===== config.mk =====
export PLATFORM = asap7
export DESIGN_NAME = shift_seq_ctrl
export DESIGN_NICKNAME = d
export VERILOG_FILES = /design/src/rtl/shift_seq_ctrl.sv
export SDC_FILE = /design/constraint.sdc
export NUM_CORES = 1
export LEC_CHECK = 0
export BUFFER_PORTS_ARGS = -buffer_cell BUFx2_ASAP7_75t_R
export CAP_MARGIN = 20
export CORE_AREA = 1 1 7.2 7.4
export CORNER = BC
export CTS_BUF_LIST = BUFx8_ASAP7_75t_R
export CTS_CLUSTER_SIZE = 24
export DETAILED_ROUTE_END_ITERATION = 12
export DIE_AREA = 0 0 8.2 8.4
export PLACE_DENSITY = 0.87
export SLEW_MARGIN = 20
export SYNTH_ARGS = -nofsm -noshare
export SYNTH_HDL_FRONTEND = slang
export SYNTH_SLANG_ARGS = --single-unit

===== constraint.sdc =====
# times in ps, capacitances in fF
create_clock -name clk -period 175 [get_ports clk]
set_input_delay 0 -clock clk [delete_from_list [all_inputs] [get_ports clk]]
set_output_delay 0 -clock clk [all_outputs]
set_load 1 [all_outputs]

===== src/rtl/shift_seq_ctrl.sv =====
// ---------------------------------------------------------------------------
// shift_seq_ctrl
//   Sequencer for an external 4-bit universal shift register. A command
//   loads a value into the register, then issues a programmable number of
//   rotate-left or shift-right steps. It then captures the register contents
//   and reports completion with a single-cycle pulse.
//
// Ports
//   clk     : system clock, all state changes on its rising edge
//   rst     : synchronous active-high reset
//   start   : command request, only accepted while idle
//   op      : 0 = rotate left, 1 = shift right with serial-in
//   init    : value loaded into the register when the command starts
//   cnt     : number of shift/rotate steps (0 allowed)
//   si_pat  : serial-in pattern, step i uses si_pat[i mod 4]
//   pause   : freezes the stepping phase while high
//   q_in    : current Q of the controlled register
//   M       : register mode (00 hold, 01 load, 10 rotate left, 11 shift right)
//   D       : parallel load data to the register
//   SI      : serial input to the register
//   busy    : high while a command is in progress
//   done    : one-cycle completion pulse
//   result  : register contents captured at completion
// ---------------------------------------------------------------------------
module shift_seq_ctrl #(
  parameter int CNT_W = 4
) (
  input  logic             clk,
  input  logic             rst,
  input  logic             start,
  input  logic             op,
  input  logic [3:0]       init,
  input  logic [CNT_W-1:0] cnt,
  input  logic [3:0]       si_pat,
  input  logic             pause,
  input  logic [3:0]       q_in,
  output logic [1:0]       M,
  output logic [3:0]       D,
  output logic             SI,
  output logic             busy,
  output logic             done,
  output logic [3:0]       result
);

  typedef enum logic [1:0] {
    S_IDLE,
    S_LOAD,
    S_RUN,
    S_DONE
  } state_t;

  localparam logic [1:0] MODE_HOLD  = 2'b00;
  localparam logic [1:0] MODE_LOAD  = 2'b01;
  localparam logic [1:0] MODE_ROTL  = 2'b10;
  localparam logic [1:0] MODE_SHR   = 2'b11;

  state_t           r_state;
  state_t           w_next;

  logic             r_op;
  logic [3:0]       r_init;
  logic [CNT_W-1:0] r_cnt;
  logic [3:0]       r_siPat;
  logic [CNT_W-1:0] r_step;
  // Separate 2-bit pattern index so the mod-4 wrap works for any CNT_W,
  // including widths narrower than two bits.
  logic [1:0]       r_siIdx;
  logic             r_done;
  logic [3:0]       r_result;

  logic             w_lastStep;

  // RUN is only entered with a non-zero count, so cnt-1 never underflows
  // while it is being used.
  assign w_lastStep = (r_step == (r_cnt - CNT_W'(1)));

  // Next-state and Moore output decode. Pause only affects the RUN phase;
  // LOAD and DONE always last exactly one cycle.
  always_comb begin
    w_next = r_state;
    M      = MODE_HOLD;
    D      = 4'b0000;
    SI     = 1'b0;
    unique case (r_state)
      S_IDLE: begin
        if (start) begin
          w_next = S_LOAD;
        end
      end
      S_LOAD: begin
        M      = MODE_LOAD;
        D      = r_init;
        w_next = (r_cnt != '0) ? S_RUN : S_DONE;
      end
      S_RUN: begin
        if (!pause) begin
          M  = r_op ? MODE_SHR : MODE_ROTL;
          SI = r_op ? r_siPat[r_siIdx] : 1'b0;
          if (w_lastStep) begin
            w_next = S_DONE;
          end
        end
      end
      S_DONE: begin
        w_next = S_IDLE;
      end
      default: begin
        w_next = S_IDLE;
      end
    endcase
  end

  // State register, command latch, step counting and completion capture.
  // The command is latched only on acceptance, so inputs changing while
  // busy have no effect. done is cleared every cycle except the one that
  // follows DONE.
  always_ff @(posedge clk) begin
    if (rst) begin
      r_state  <= S_IDLE;
      r_op     <= 1'b0;
      r_init   <= 4'b0000;
      r_cnt    <= '0;
      r_siPat  <= 4'b0000;
      r_step   <= '0;
      r_siIdx  <= 2'b00;
      r_done   <= 1'b0;
      r_result <= 4'b0000;
    end else begin
      r_state <= w_next;
      r_done  <= 1'b0;
      unique case (r_state)
        S_IDLE: begin
          if (start) begin
            r_op    <= op;
            r_init  <= init;
            r_cnt   <= cnt;
            r_siPat <= si_pat;
            r_step  <= '0;
            r_siIdx <= 2'b00;
          end
        end
        S_RUN: begin
          if (!pause) begin
            r_step  <= r_step + CNT_W'(1);
            r_siIdx <= r_siIdx + 2'd1;
          end
        end
        S_DONE: begin
          r_result <= q_in;
          r_done   <= 1'b1;
        end
        default: begin
        end
      endcase
    end
  end

  assign busy   = (r_state != S_IDLE);
  assign done   = r_done;
  assign result = r_result;

endmodule


# Word-level counts from Yosys, hierarchy flattened
# Index checks and enable logic that the tools add are counted.
[classes]
addsub = 3
mul = 0
n_div = 0
magnitude_cmp = 1
eq_ne = 7
shift = 0
mux = 21
bitwise = 0
n_reduce_logical = 7
[op_table]
columns = ["op", "n"]
rows = [
  ["$mux 2", 6],
  ["$mux 4", 3],
  ["$pmux 2 s2", 2],
  ["$pmux 2 s4", 1],
  ["$pmux 4 s2", 1],
  ["$mux 1", 7],
  ["$ne 2x2->1 const B", 3],
  ["$reduce_and 3->1", 2],
  ["$add 4x1->4 const B", 1],
  ["$eq 2x2->1 const B", 2],
  ["$eq 4x4->1", 1],
  ["$reduce_bool 2->1", 2],
  ["$reduce_bool 4->1", 1],
  ["$sub 4x1->4 const B", 1],
  ["$lt 2x3->1 const B", 1],
  ["$add 2x1->2 const B", 1],
  ["$bmux 1 s2", 1],
  ["$eq 2x1->1 const B", 1],
  ["$logic_not 2->1", 1],
  ["$reduce_and 2->1", 1],
]
[word_totals]
register_bits = 26
latch_bits = 0
mem_bits_rw = 0
mem_bits_ro = 0
input_bits = 21
out_inout_bits = 13
word_cells = 48
n_memories = 0

# Longest topological paths before layout
# Gate-level depths: netlist of the first run.
[depth]
depth_word = 5
depth_mapped = 7
mapped_depth_nobuf = 6

# Least setup slack after synthesis of the first run
# OpenSTA, ideal clock, no wires.
[synth_path]
kind = "register -> register"
from = "reg r_state[0]"
to = "reg r_step[3]"
setup_time_ps = 14.9
arrival_time_ps = 170.7
required_ps = 160.1
path_slack_ps = -10.6
path_stages_with_launch = 7
n_path_buf = 1
synth_period_minus_slack_ps = 185.6
path_cell_list = "DFFHQNx1 INVx4 OR3x1 BUFx6f OR4x1 XOR2x2 AND2x4"
[synth_via]
elab_chain_cells = 3
elab_cells_between_ends = 7
cone_classes = "eq/ne: 3; mux: 1; reduce/logical: 3"
[synth_rtl]
columns = ["element", "line_no", "text"]
rows = [
  ["from (decl)", "57", "state_t r_state;"],
  ["from (signal assigned)", "129", "r_state <= w_next;"],
  ["$eq 2x2->1 or $logic_not 2->1 (tied branches)", "131", "unique case (r_state)"],
  ["$ne 2x2->1 (no source line) or $reduce_bool 2->1 (tied branches)", "n/a", ""],
  ["$reduce_and 3->1 (no source line)", "n/a", ""],
  ["to (signal assigned)", "144", "r_step <= r_step + CNT_W'(1);"],
  ["to (decl)", "64", "logic [CNT_W-1:0] r_step;"],
]
# Several ways; a longest one is shown, not always the timed one.
# A chain may end at the register's enable or synchronous reset.

# Final worst setup path of the first run
[layout_path]
from = "reg r_state[0]"
to = "out SI"
[layout_via]
elab_chain_cells = 2
[layout_rtl]
columns = ["element", "line_no", "text"]
rows = [
  ["$eq 2x2->1", "84", "unique case (r_state)"],
  ["$mux 1", "84", ""],
  ["to (decl)", "39", "output logic SI,"],
]
# No other way between the ends.

==> key figures, run 1 <==
Routing
  • Total Routed Length: ~380 um
  • WL/cell: roughly 1.5 um
  • Vias per cell: 5.66
  • DR iter-0 viols: 24
  • # DRC: 0
  • Antenna Violating Nets Remaining: 0
  • DR pass1 iterations: 2
  • Via count: 1472

Synthesis
  • Warnings, synthesis: 1
  • #FFs+latches synth: 26
  • Post-Syn Area: 18.3 um^2
  • Post-synth top area share: 41.5%
  • Synth area leader: DFFHQNx1
  • Ys async rst share: 0%
  • Top post-synthesis cells by count: NAND2x1, DFFHQNx1, OA211x2
  • Post-synth cell types: 27
  • Mapped Nets: approximately 160
  • Top cells by area, synth: DFFHQNx1, OA211x2, NAND2x1
  • Syn Inst Count: 138
  • Post-synth top flop: DFFHQNx1
  • Synthesized area per cell: 0.132 um^2
  • Count leader, synth: NAND2x1
  • Post-synthesis sequential area ratio: 41.5%

Worst setup path
  • Critical path arrival: 169 ps
  • Required time of the critical path: between 150 and 200 ps
  • Worst-path maximum fanout: 4
  • WS Path Type: reg -> out
  • Crit path capture type: output pin
  • CP Launch Type: flop

Layout
  • Post-route cell area: 25.5 um^2
  • Share of cells above drive strength 1: 57.0%
  • N_diodes: 0
  • Fin nets: 236
  • # fillers: ~170
  • Reg area: between 7 and 8 um^2
  • Area growth from synthesis to layout: 39.4%
  • Multi-input combinational cell area: 9.05 um^2

Power
  • P_sw: 0.000162 W
  • Clk network pwr share: 25.6%
  • Worst VDD drop: 7010 uV
  • Reg power frac: 46.6%
  • Internal power: 0.000425 W
  • Comb pwr share: 27.9%
  • Switching Share: 27.6%
  • Pwr Density: approximately 23000 mW/mm^2
  • Pleak: 16.3 nW

Global route
  • First-pass GRT wire length: about 650 um
  • Global route total overflow: 0
  • Gr usage total: ~7.4%
  • Vias in the first global route: roughly 1500
  • Largest net degree at the start of global routing: 20

STA
  • Slew Viols, Final: 0
  • Tmin final: 169 ps
  • Hold Vio Cnt, Final: 0
  • Final Cycle Share: 96.3%
  • Worst Tran Pin Value: 77.9 ps
  • Final Hold Slack: 2.02 ps
  • Clock Skews: 1.11 ps
  • Max frequency: 5930 MHz
  • RSZ-0062 raised after global routing: no
  • Slew HR: 75.6%
  • Final Setup Violations: 0
  • Setup TNS Final: 0 ps
  • Fin worst setup slack: 6.44 ps

Floorplanning
  • I/O pins: 34
  • Die H: 8.40 um
  • Starting Density: between 40% and 50%
  • Row count: 23
  • Die area: 68.9 um^2
  • Die width: 8.20 um
  • Core box area: 38.2 um^2

Hold path
  • Min-delay worst type: in -> reg

Clock network
  • Clock Latency Late Sink: 34 ps
  • Inserted Clock Buffers: 3
  • Clk sink count: 26
  • TritonCTS clock tree: built
  • Max clock buf depth: 2
  • Root buffer cell: BUFx8
  • Clock slew at reported path FFs: 13 ps
  • Max H-tree Level: 1

Placed design
  • # port buffers: 33
  • Routability cong.: 0.488
  • Pre-CTS setup slack: 7.96 ps
  • DP Area: about 22 um^2
  • DP HPWL: 256 um

Flow run
  • Max-cap violations: 0

Status
  • Outcome: finished, final reports clean
cell families (layout without fill, tap and decap cells):
kind of cell / count (synthesis) / count (layout) / share of synthesized area [%]
flops: 26 / 26 / 41.5
simple gates: 51 / 51 / 26.2
compound gates: 32 / 32 / 19.9
buf+inv: 25 / 101 / 9.01
xor+xnor: 4 / 4 / 3.51
power by group through the flow:
stage	logic [W]	registers [W]	clock network, W
3_3_place_gp	0.000136	0.000282	0
6_report	0.000163	0.000273	0.000150
4_1_cts	0.000164	0.000273	0.000148
5_1_grt	0.000171	0.000274	0.000154
3_5_place_dp	0.000138	0.000282	0
2_1_floorplan	0.000109	0.000280	0
placed cells by master (no fill, tap or decap), types with 2 or more instances in the layout:
cell type / instances
INVx1: 16
NOR2x1: 7
OAI21x1: 4
BUFx2: 69
XOR2x2: 2
DFFHQNx1: 24
AO21x1: 2
OR4x1: 2
DFFHQNx2: 2
AND4x1: 2
OA211x2: 22
OR3x1: 2
AND3x1: 4
NAND2x1: 27
BUFx6f: 2
OA21x2: 3
BUFx3: 9
XNOR2x2: 2
BUFx8: 3
stage by stage:
stage                     cells  total power [W]  util [%]
after floorplan             138         0.000389         -
after global placement      218         0.000417      57.8
after detailed placement    218         0.000420      57.8
after CTS                   261         0.000586      67.0
after global routing        260         0.000599      66.7
final                       260         0.000586      66.7
worst max-delay path, stage by stage, from the launching register on:
cell	delay, ps
DFFHQNx2	48
INVx4	9
OR3x1	21
INVx2	12
OA211x2	29
BUFx2	14
cell type report:
class	count	share of cell area, %
multi-input cells	87	35.5
flip-flops and latches	26	29.9
repair buffers	80	24.0
well taps	46	5.26
inverters	17	3.15
clock buffers	3	2.06
clock inverters	1	0.172
state kept, by name (all words and copies together), names as in the netlist:
register and flops:
r_cnt 4, r_siPat 4, r_state 2, r_step 4, done 1, r_init 4
r_siIdx 2, result 4, r_op 1
worst paths after layout:
| path | end | cells after the start | slack (ps) | startpoint |
|---|---|---|---|---|
| worst max-delay path | SI | 5 | 6 | r_state[0]$_SDFFE_PP0P_ |
| worst min-delay path | r_state[0]$_SDFFE_PP0P_ | 3 | 2 | start |
| worst max register to register | r_step[2]$_SDFFE_PP0P_ | 6 | 12 | r_state[0]$_SDFFE_PP0P_ |
| worst min register to register | r_siIdx[1]$_SDFFE_PP0P_ | 2 | 53 | r_siIdx[1]$_SDFFE_PP0P_ |
per-layer routing:
layer	track usage, %	up-vias	wire [um]
M2	12.6	762	126
M7	0	-	0
M4	2.40	24	29
M6	0	0	0
M3	18.1	76	211
M1	-	610	-
M5	2.65	0	17
timing repair:
item / 4_1_cts / 5_1_grt
setup buffers: 3 / 0
gates resized for setup: 1 / 0
setup endpoints to repair: 1 / 1
hold buffers: 36 / 0
endpoints found under the hold margin: 21 / 0
pin swaps: 1 / 1
No activity file was read; power rests on OpenSTA's default activity.
==> inputs of run 2 (changes only) <==
- PLACE_DENSITY: 0.87 -> 0.84
- clock period: 175 -> 210 ps (I/O delays scaled with it)
==> run 2 against run 1 <==
  * Combinational power decreased by 26%
  * Die area unchanged
  * Hold slack got worse by 1.3 ps
  * Clock skew about the same
  * First-iteration DRC count increased by 120%
  * Total power decreased by 19%
  * Cell count decreased by 3.5%
  * Via count decreased by 2.2%
  * Routed wire length decreased by 7.0%
  * Clock power decreased by 19%
  * Global-route usage decreased by 0.55 points
  * Register-to-register slack improved by 24 ps
==> key figures, run 2 (same netlist as run 1, synthesis figures left out) <==
Layout
  • Fin nets: approximately 230
  • Area growth from synthesis to layout: 34.5%
  • # fillers: 182
  • Most common cell after layout, fill and taps aside: BUFx2
  • Post-route cell area: 24.6 um^2
  • Most frequent cells in the layout: BUFx2, NAND2x1, DFFHQNx1, OA211x2, INVx1
  • Share of cells above drive strength 1: 54.6%
  • N_diodes: 0

Clock network
  • Root buffer cell: BUFx8
  • TritonCTS clock tree: built
  • Post-cts resize count: 0
  • Clock slew at reported path FFs: 13 ps
  • Max H-tree Level: 1
  • Inserted Clock Buffers: 3
  • Clk sink count: 26
  • Clock Latency Late Sink: ~34 ps
  • Max clock buf depth: 2

STA
  • Max frequency: between 5000 and 6000 MHz
  • Slew HR: 76.0%
  • Clock Skews: 1.15 ps
  • Worst Tran Pin Value: 76.7 ps
  • Tmin final: 193 ps
  • RSZ-0062 raised after global routing: no
  • Setup TNS Final: 0 ps
  • Hold Vio Cnt, Final: 0
  • Slew Viols, Final: 0
  • Final Setup Violations: 0
  • Final Cycle Share: between 90% and 100%

Global route
  • Gr usage total: under 10%
  • Global route total overflow: 0
  • Vias in the first global route: 1427
  • Largest net degree at the start of global routing: 20
  • First-pass GRT wire length: 606 um

Worst setup path
  • Setup slack, reg-to-reg: 36 ps
  • Reg2reg path depth: 6
  • Crit path capture type: output pin
  • Crit path from: r_state[0]$_SDFFE_PP0P_
  • WS Path Type: reg -> out
  • R2r startpoint: r_state[0]$_SDFFE_PP0P_
  • Reg2reg end: r_step[2]$_SDFFE_PP0P_
  • Worst-path maximum fanout: 7
  • Required time of the critical path: roughly 210 ps
  • Critical path arrival: 193 ps
  • CP Launch Type: flop

Floorplanning
  • Die area: 68.9 um^2
  • Core box area: around 38 um^2
  • Starting Density: a little under half
  • Row count: 23
  • I/O pins: 34
  • Die width: 8.20 um
  • Die H: 8.40 um

Routing
  • # DRC: 0
  • WL/cell: 1.42 um
  • M3 wire len: 181 um
  • M4 Wirelength: 34 um
  • Vias per cell: 5.74
  • Routed length on M2: 125 um
  • DR iter-0 viols: between 50 and 60
  • DR pass1 iterations: 2
  • Via count: 1440
  • Antenna Violating Nets Remaining: 0
  • Total Routed Length: 357 um

Hold path
  • Min-Delay Path Depth: 3
  • Min-delay worst type: in -> reg
  • Hold Path End: r_state[0]$_SDFFE_PP0P_
  • Hold Crit Start: start

Placed design
  • Routability cong.: 0.510
  • DP Area: between 20 and 25 um^2
  • DP HPWL: 248 um
  • # port buffers: 33

Status
  • Outcome: finished, final reports clean

Power
  • Worst VDD drop: approximately 6100 uV
  • Pleak: 15.0 nW
  • Pwr Density: roughly 19000 mW/mm^2

Flow run
  • Max-cap violations: 0
-- run 2: cell count changes in the layout (fill, tap and decap cells not counted), sizes merged --
cell	before	now
INV	18	17
BUF	83	75
-- run 2: cell type report --
cell class                 instances  area (um^2)  area share, %
tap                               46         1.34           5.45
clock buffer                       3        0.525           2.13
multi-input combinational         87         9.05           36.8
timing repair buffer              72         5.29           21.5
sequential                        26         7.58           30.8
inverter                          17        0.802           3.26
-- run 2: metal layers --
metal	track usage, %	share of wire (%)
M2	13.0	35
M5	2.71	4.5
M7	0	0
M4	2.82	9.5
M3	15.0	51
M6	0	0
-- run 2: through the flow --
| stage | hold WS (ps) | setup WS (ps) | cells | total power, W | utilization [%] |
|---|---|---|---|---|---|
| final | 0.730 | 16.9 | 251 | 0.000473 | 64.3 |
| after global placement | 14.6 | 35.8 | 212 | 0.000340 | 56.1 |
| after detailed placement | 15.3 | 33.0 | 212 | 0.000342 | 56.1 |
| after floorplan | -5.27 | 24.4 | 138 | 0.000324 | - |
| after CTS | 0.422 | 17.7 | 251 | 0.000473 | 64.3 |
| after global routing | 0.701 | 13.5 | 251 | 0.000484 | 64.3 |
-- run 2: where the power goes --
part	internal (W)	switching, W
Combinational	0.0000669	0.0000528
Sequential	0.000212	0.0000205
Clock	0.0000652	0.0000555
-- run 2: worst max-delay path by stage --
stage | cells past startpoint | endpoint
6_report | 6 | SI
5_1_grt | 6 | SI
4_1_cts | 6 | SI
3_5_place_dp | 6 | r_step[2]$_SDFFE_PP0P_
3_3_place_gp | 6 | r_step[2]$_SDFFE_PP0P_
2_1_floorplan | 6 | r_step[3]$_SDFFE_PP0P_
-- run 2: critical path: stages, from the launching register on --
cell and delay [ps]:
DFFHQNx1 58, INVx4 9, OR3x1 24, BUFx3 21
INVx2 12, OA211x2 20, BUFx2 13
-- run 2: repair_timing --
action | CTS | global route
setup buffers | 0 | 0
endpoints found under the hold margin | 21 | 0
hold buffers | 36 | 0
setup endpoints to repair | 0 | 0
==> inputs of run 3 (changes only) <==
- clock period: 210 -> 190 ps (I/O delays scaled with it)
==> run 3 against run 2 <==
  * Hold slack gained 1.5 ps
  * Cell area grew 1.5%
  * Critical path type unchanged
  * Worst setup slack lost 12 ps
  * Critical path depth shrank 1
  * Cell count grew 1.2%
  * Register-to-register slack lost 14 ps
  * First-iteration DRC count shrank 75%
  * Clock power grew 33%
==> key figures, run 3 (same netlist as run 1, synthesis figures left out) <==
Clock network
  • TritonCTS clock tree: built
  • Clock slew at reported path FFs: about 14 ps
  • Clock Latency Late Sink: 35 ps
  • Clk sink count: 26
  • Inserted Clock Buffers: 3
  • Root buffer cell: BUFx8
  • Max H-tree Level: 1
  • Max clock buf depth: 2

STA
  • Max frequency: around 5400 MHz
  • Final Hold Slack: 2.24 ps
  • Setup TNS Final: 0 ps
  • RSZ-0062 raised after global routing: no
  • Slew Viols, Final: 0
  • Tmin final: ~190 ps
  • Final Setup Violations: 0
  • Clock Skews: 1.78 ps
  • Worst Tran Pin Value: approximately 76 ps
  • Hold Vio Cnt, Final: 0
  • Slew HR: about three quarters
  • Final Cycle Share: 97.5%

Routing
  • Vias per cell: 5.69
  • WL/cell: 1.44 um
  • Antenna Violating Nets Remaining: 0
  • Routed length on M2: 128 um
  • M3 wire len: 194 um
  • M4 Wirelength: around 30 um
  • Total Routed Length: 366 um
  • DR pass1 iterations: 2
  • Via count: 1444
  • DR iter-0 viols: 13
  • # DRC: 0

Floorplanning
  • I/O pins: 34
  • Row count: 23
  • Die area: ~69 um^2
  • Core box area: 38.2 um^2
  • Starting Density: 47.8%
  • Die H: ~8.4 um
  • Die width: approximately 8.2 um

Hold path
  • Hold Crit Start: start
  • Hold Path End: r_state[0]$_SDFFE_PP0P_
  • Min-Delay Path Depth: 3
  • Min-delay worst type: in -> reg

Worst setup path
  • Reg2reg path depth: 6
  • Required time of the critical path: 190 ps
  • Reg2reg end: r_siPat[3]$_SDFFE_PP0P_
  • R2r startpoint: r_state[0]$_SDFFE_PP0P_
  • Setup slack, reg-to-reg: 22 ps
  • Worst-path maximum fanout: 7
  • Crit path capture type: output pin
  • WS Path Type: reg -> out
  • CP Launch Type: flop
  • Critical path arrival: 185 ps

Placed design
  • DP HPWL: between 200 and 250 um
  • DP Area: ~22 um^2
  • Routability cong.: 0.509
  • # port buffers: 33

Layout
  • Share of cells above drive strength 1: 55.8%
  • N_diodes: 0
  • Fin nets: 230
  • Area growth from synthesis to layout: 36.5%
  • Post-route cell area: 25.0 um^2
  • Most common cell after layout, fill and taps aside: BUFx2
  • Reg area: 7.60 um^2
  • # fillers: about 160
  • Multi-input combinational cell area: 9.05 um^2
  • Most frequent cells in the layout: BUFx2, NAND2x1, DFFHQNx1, OA211x2, INVx1

Power
  • Pwr Density: 22100 mW/mm^2
  • Worst VDD drop: 7450 uV
  • Pleak: ~15 nW
  • Total power: roughly 0.00055 W

Global route
  • First-pass GRT wire length: 608 um
  • Vias in the first global route: 1413
  • Largest net degree at the start of global routing: 20
  • Gr usage total: 6.90%
  • Global route total overflow: 0

Status
  • Outcome: finished, final reports clean

Flow run
  • Max-cap violations: 0
[run 3: cell count changes in the layout (fill, tap and decap cells not counted), sizes merged]
cell  before  now
BUF       75   78
[run 3: power by group]
part           total, W  internal [W]  switching (W)
Combinational  0.000136     0.0000755      0.0000606
Sequential     0.000255      0.000234      0.0000208
Clock          0.000161     0.0000955      0.0000659
Total          0.000552      0.000405       0.000147
[run 3: worst max-delay path by stage]
stage / slack [ps] / start / to
after floorplan: 4 / r_state[0]$_SDFFE_PP0P_ / r_step[3]$_SDFFE_PP0P_
after global placement: 16 / r_state[0]$_SDFFE_PP0P_ / r_step[2]$_SDFFE_PP0P_
after detailed placement: 13 / r_state[0]$_SDFFE_PP0P_ / r_step[2]$_SDFFE_PP0P_
after CTS: 1 / r_state[0]$_SDFFE_PP0P_ / SI
after global routing: 0.6 / r_state[1]$_SDFFE_PP0P_ / SI
final: 5 / r_state[1]$_SDFFE_PP0P_ / SI
[run 3: layer usage]
metal	global-route usage (%)	share of wire, %	vias up
M5	2.45	3.6	0
M7	0	0	-
M1	-	-	598
M2	13.2	35	753
M4	2.34	8.2	20
M3	15.5	53	73
M6	0	0	0
[run 3: cell type report]
| cell class | instances | area share [%] |
|---|---|---|
| inverters | 17 | 3.21 |
| well taps | 46 | 5.37 |
| repair buffers | 74 | 21.9 |
| multi-input cells | 87 | 36.3 |
| flip-flops and latches | 26 | 30.4 |
| clock buffers | 4 | 2.80 |
[run 3: timing repair]
action,in CTS,in global routing
endpoints found under the hold margin,21,0
hold buffers,36,0
endpoints found under the setup margin,1,1
setup buffers,0,1
cloned,0,0
gates resized for setup,1,0
[run 3: stage by stage]
stage	instances	setup slack, ps	utilization (%)
after global routing	254	0.643	65.3
after detailed placement	213	12.7	56.3
final	254	4.70	65.3
after floorplan	138	4.39	-
after CTS	253	0.962	65.1
after global placement	213	16.0	56.3
[run 3: worst max-delay path: stages, from the launching register on]
cell      delay [ps]
DFFHQNx1          55
OR3x1             30
BUFx3             20
INVx2             11
OA211x2           20
BUFx2             13
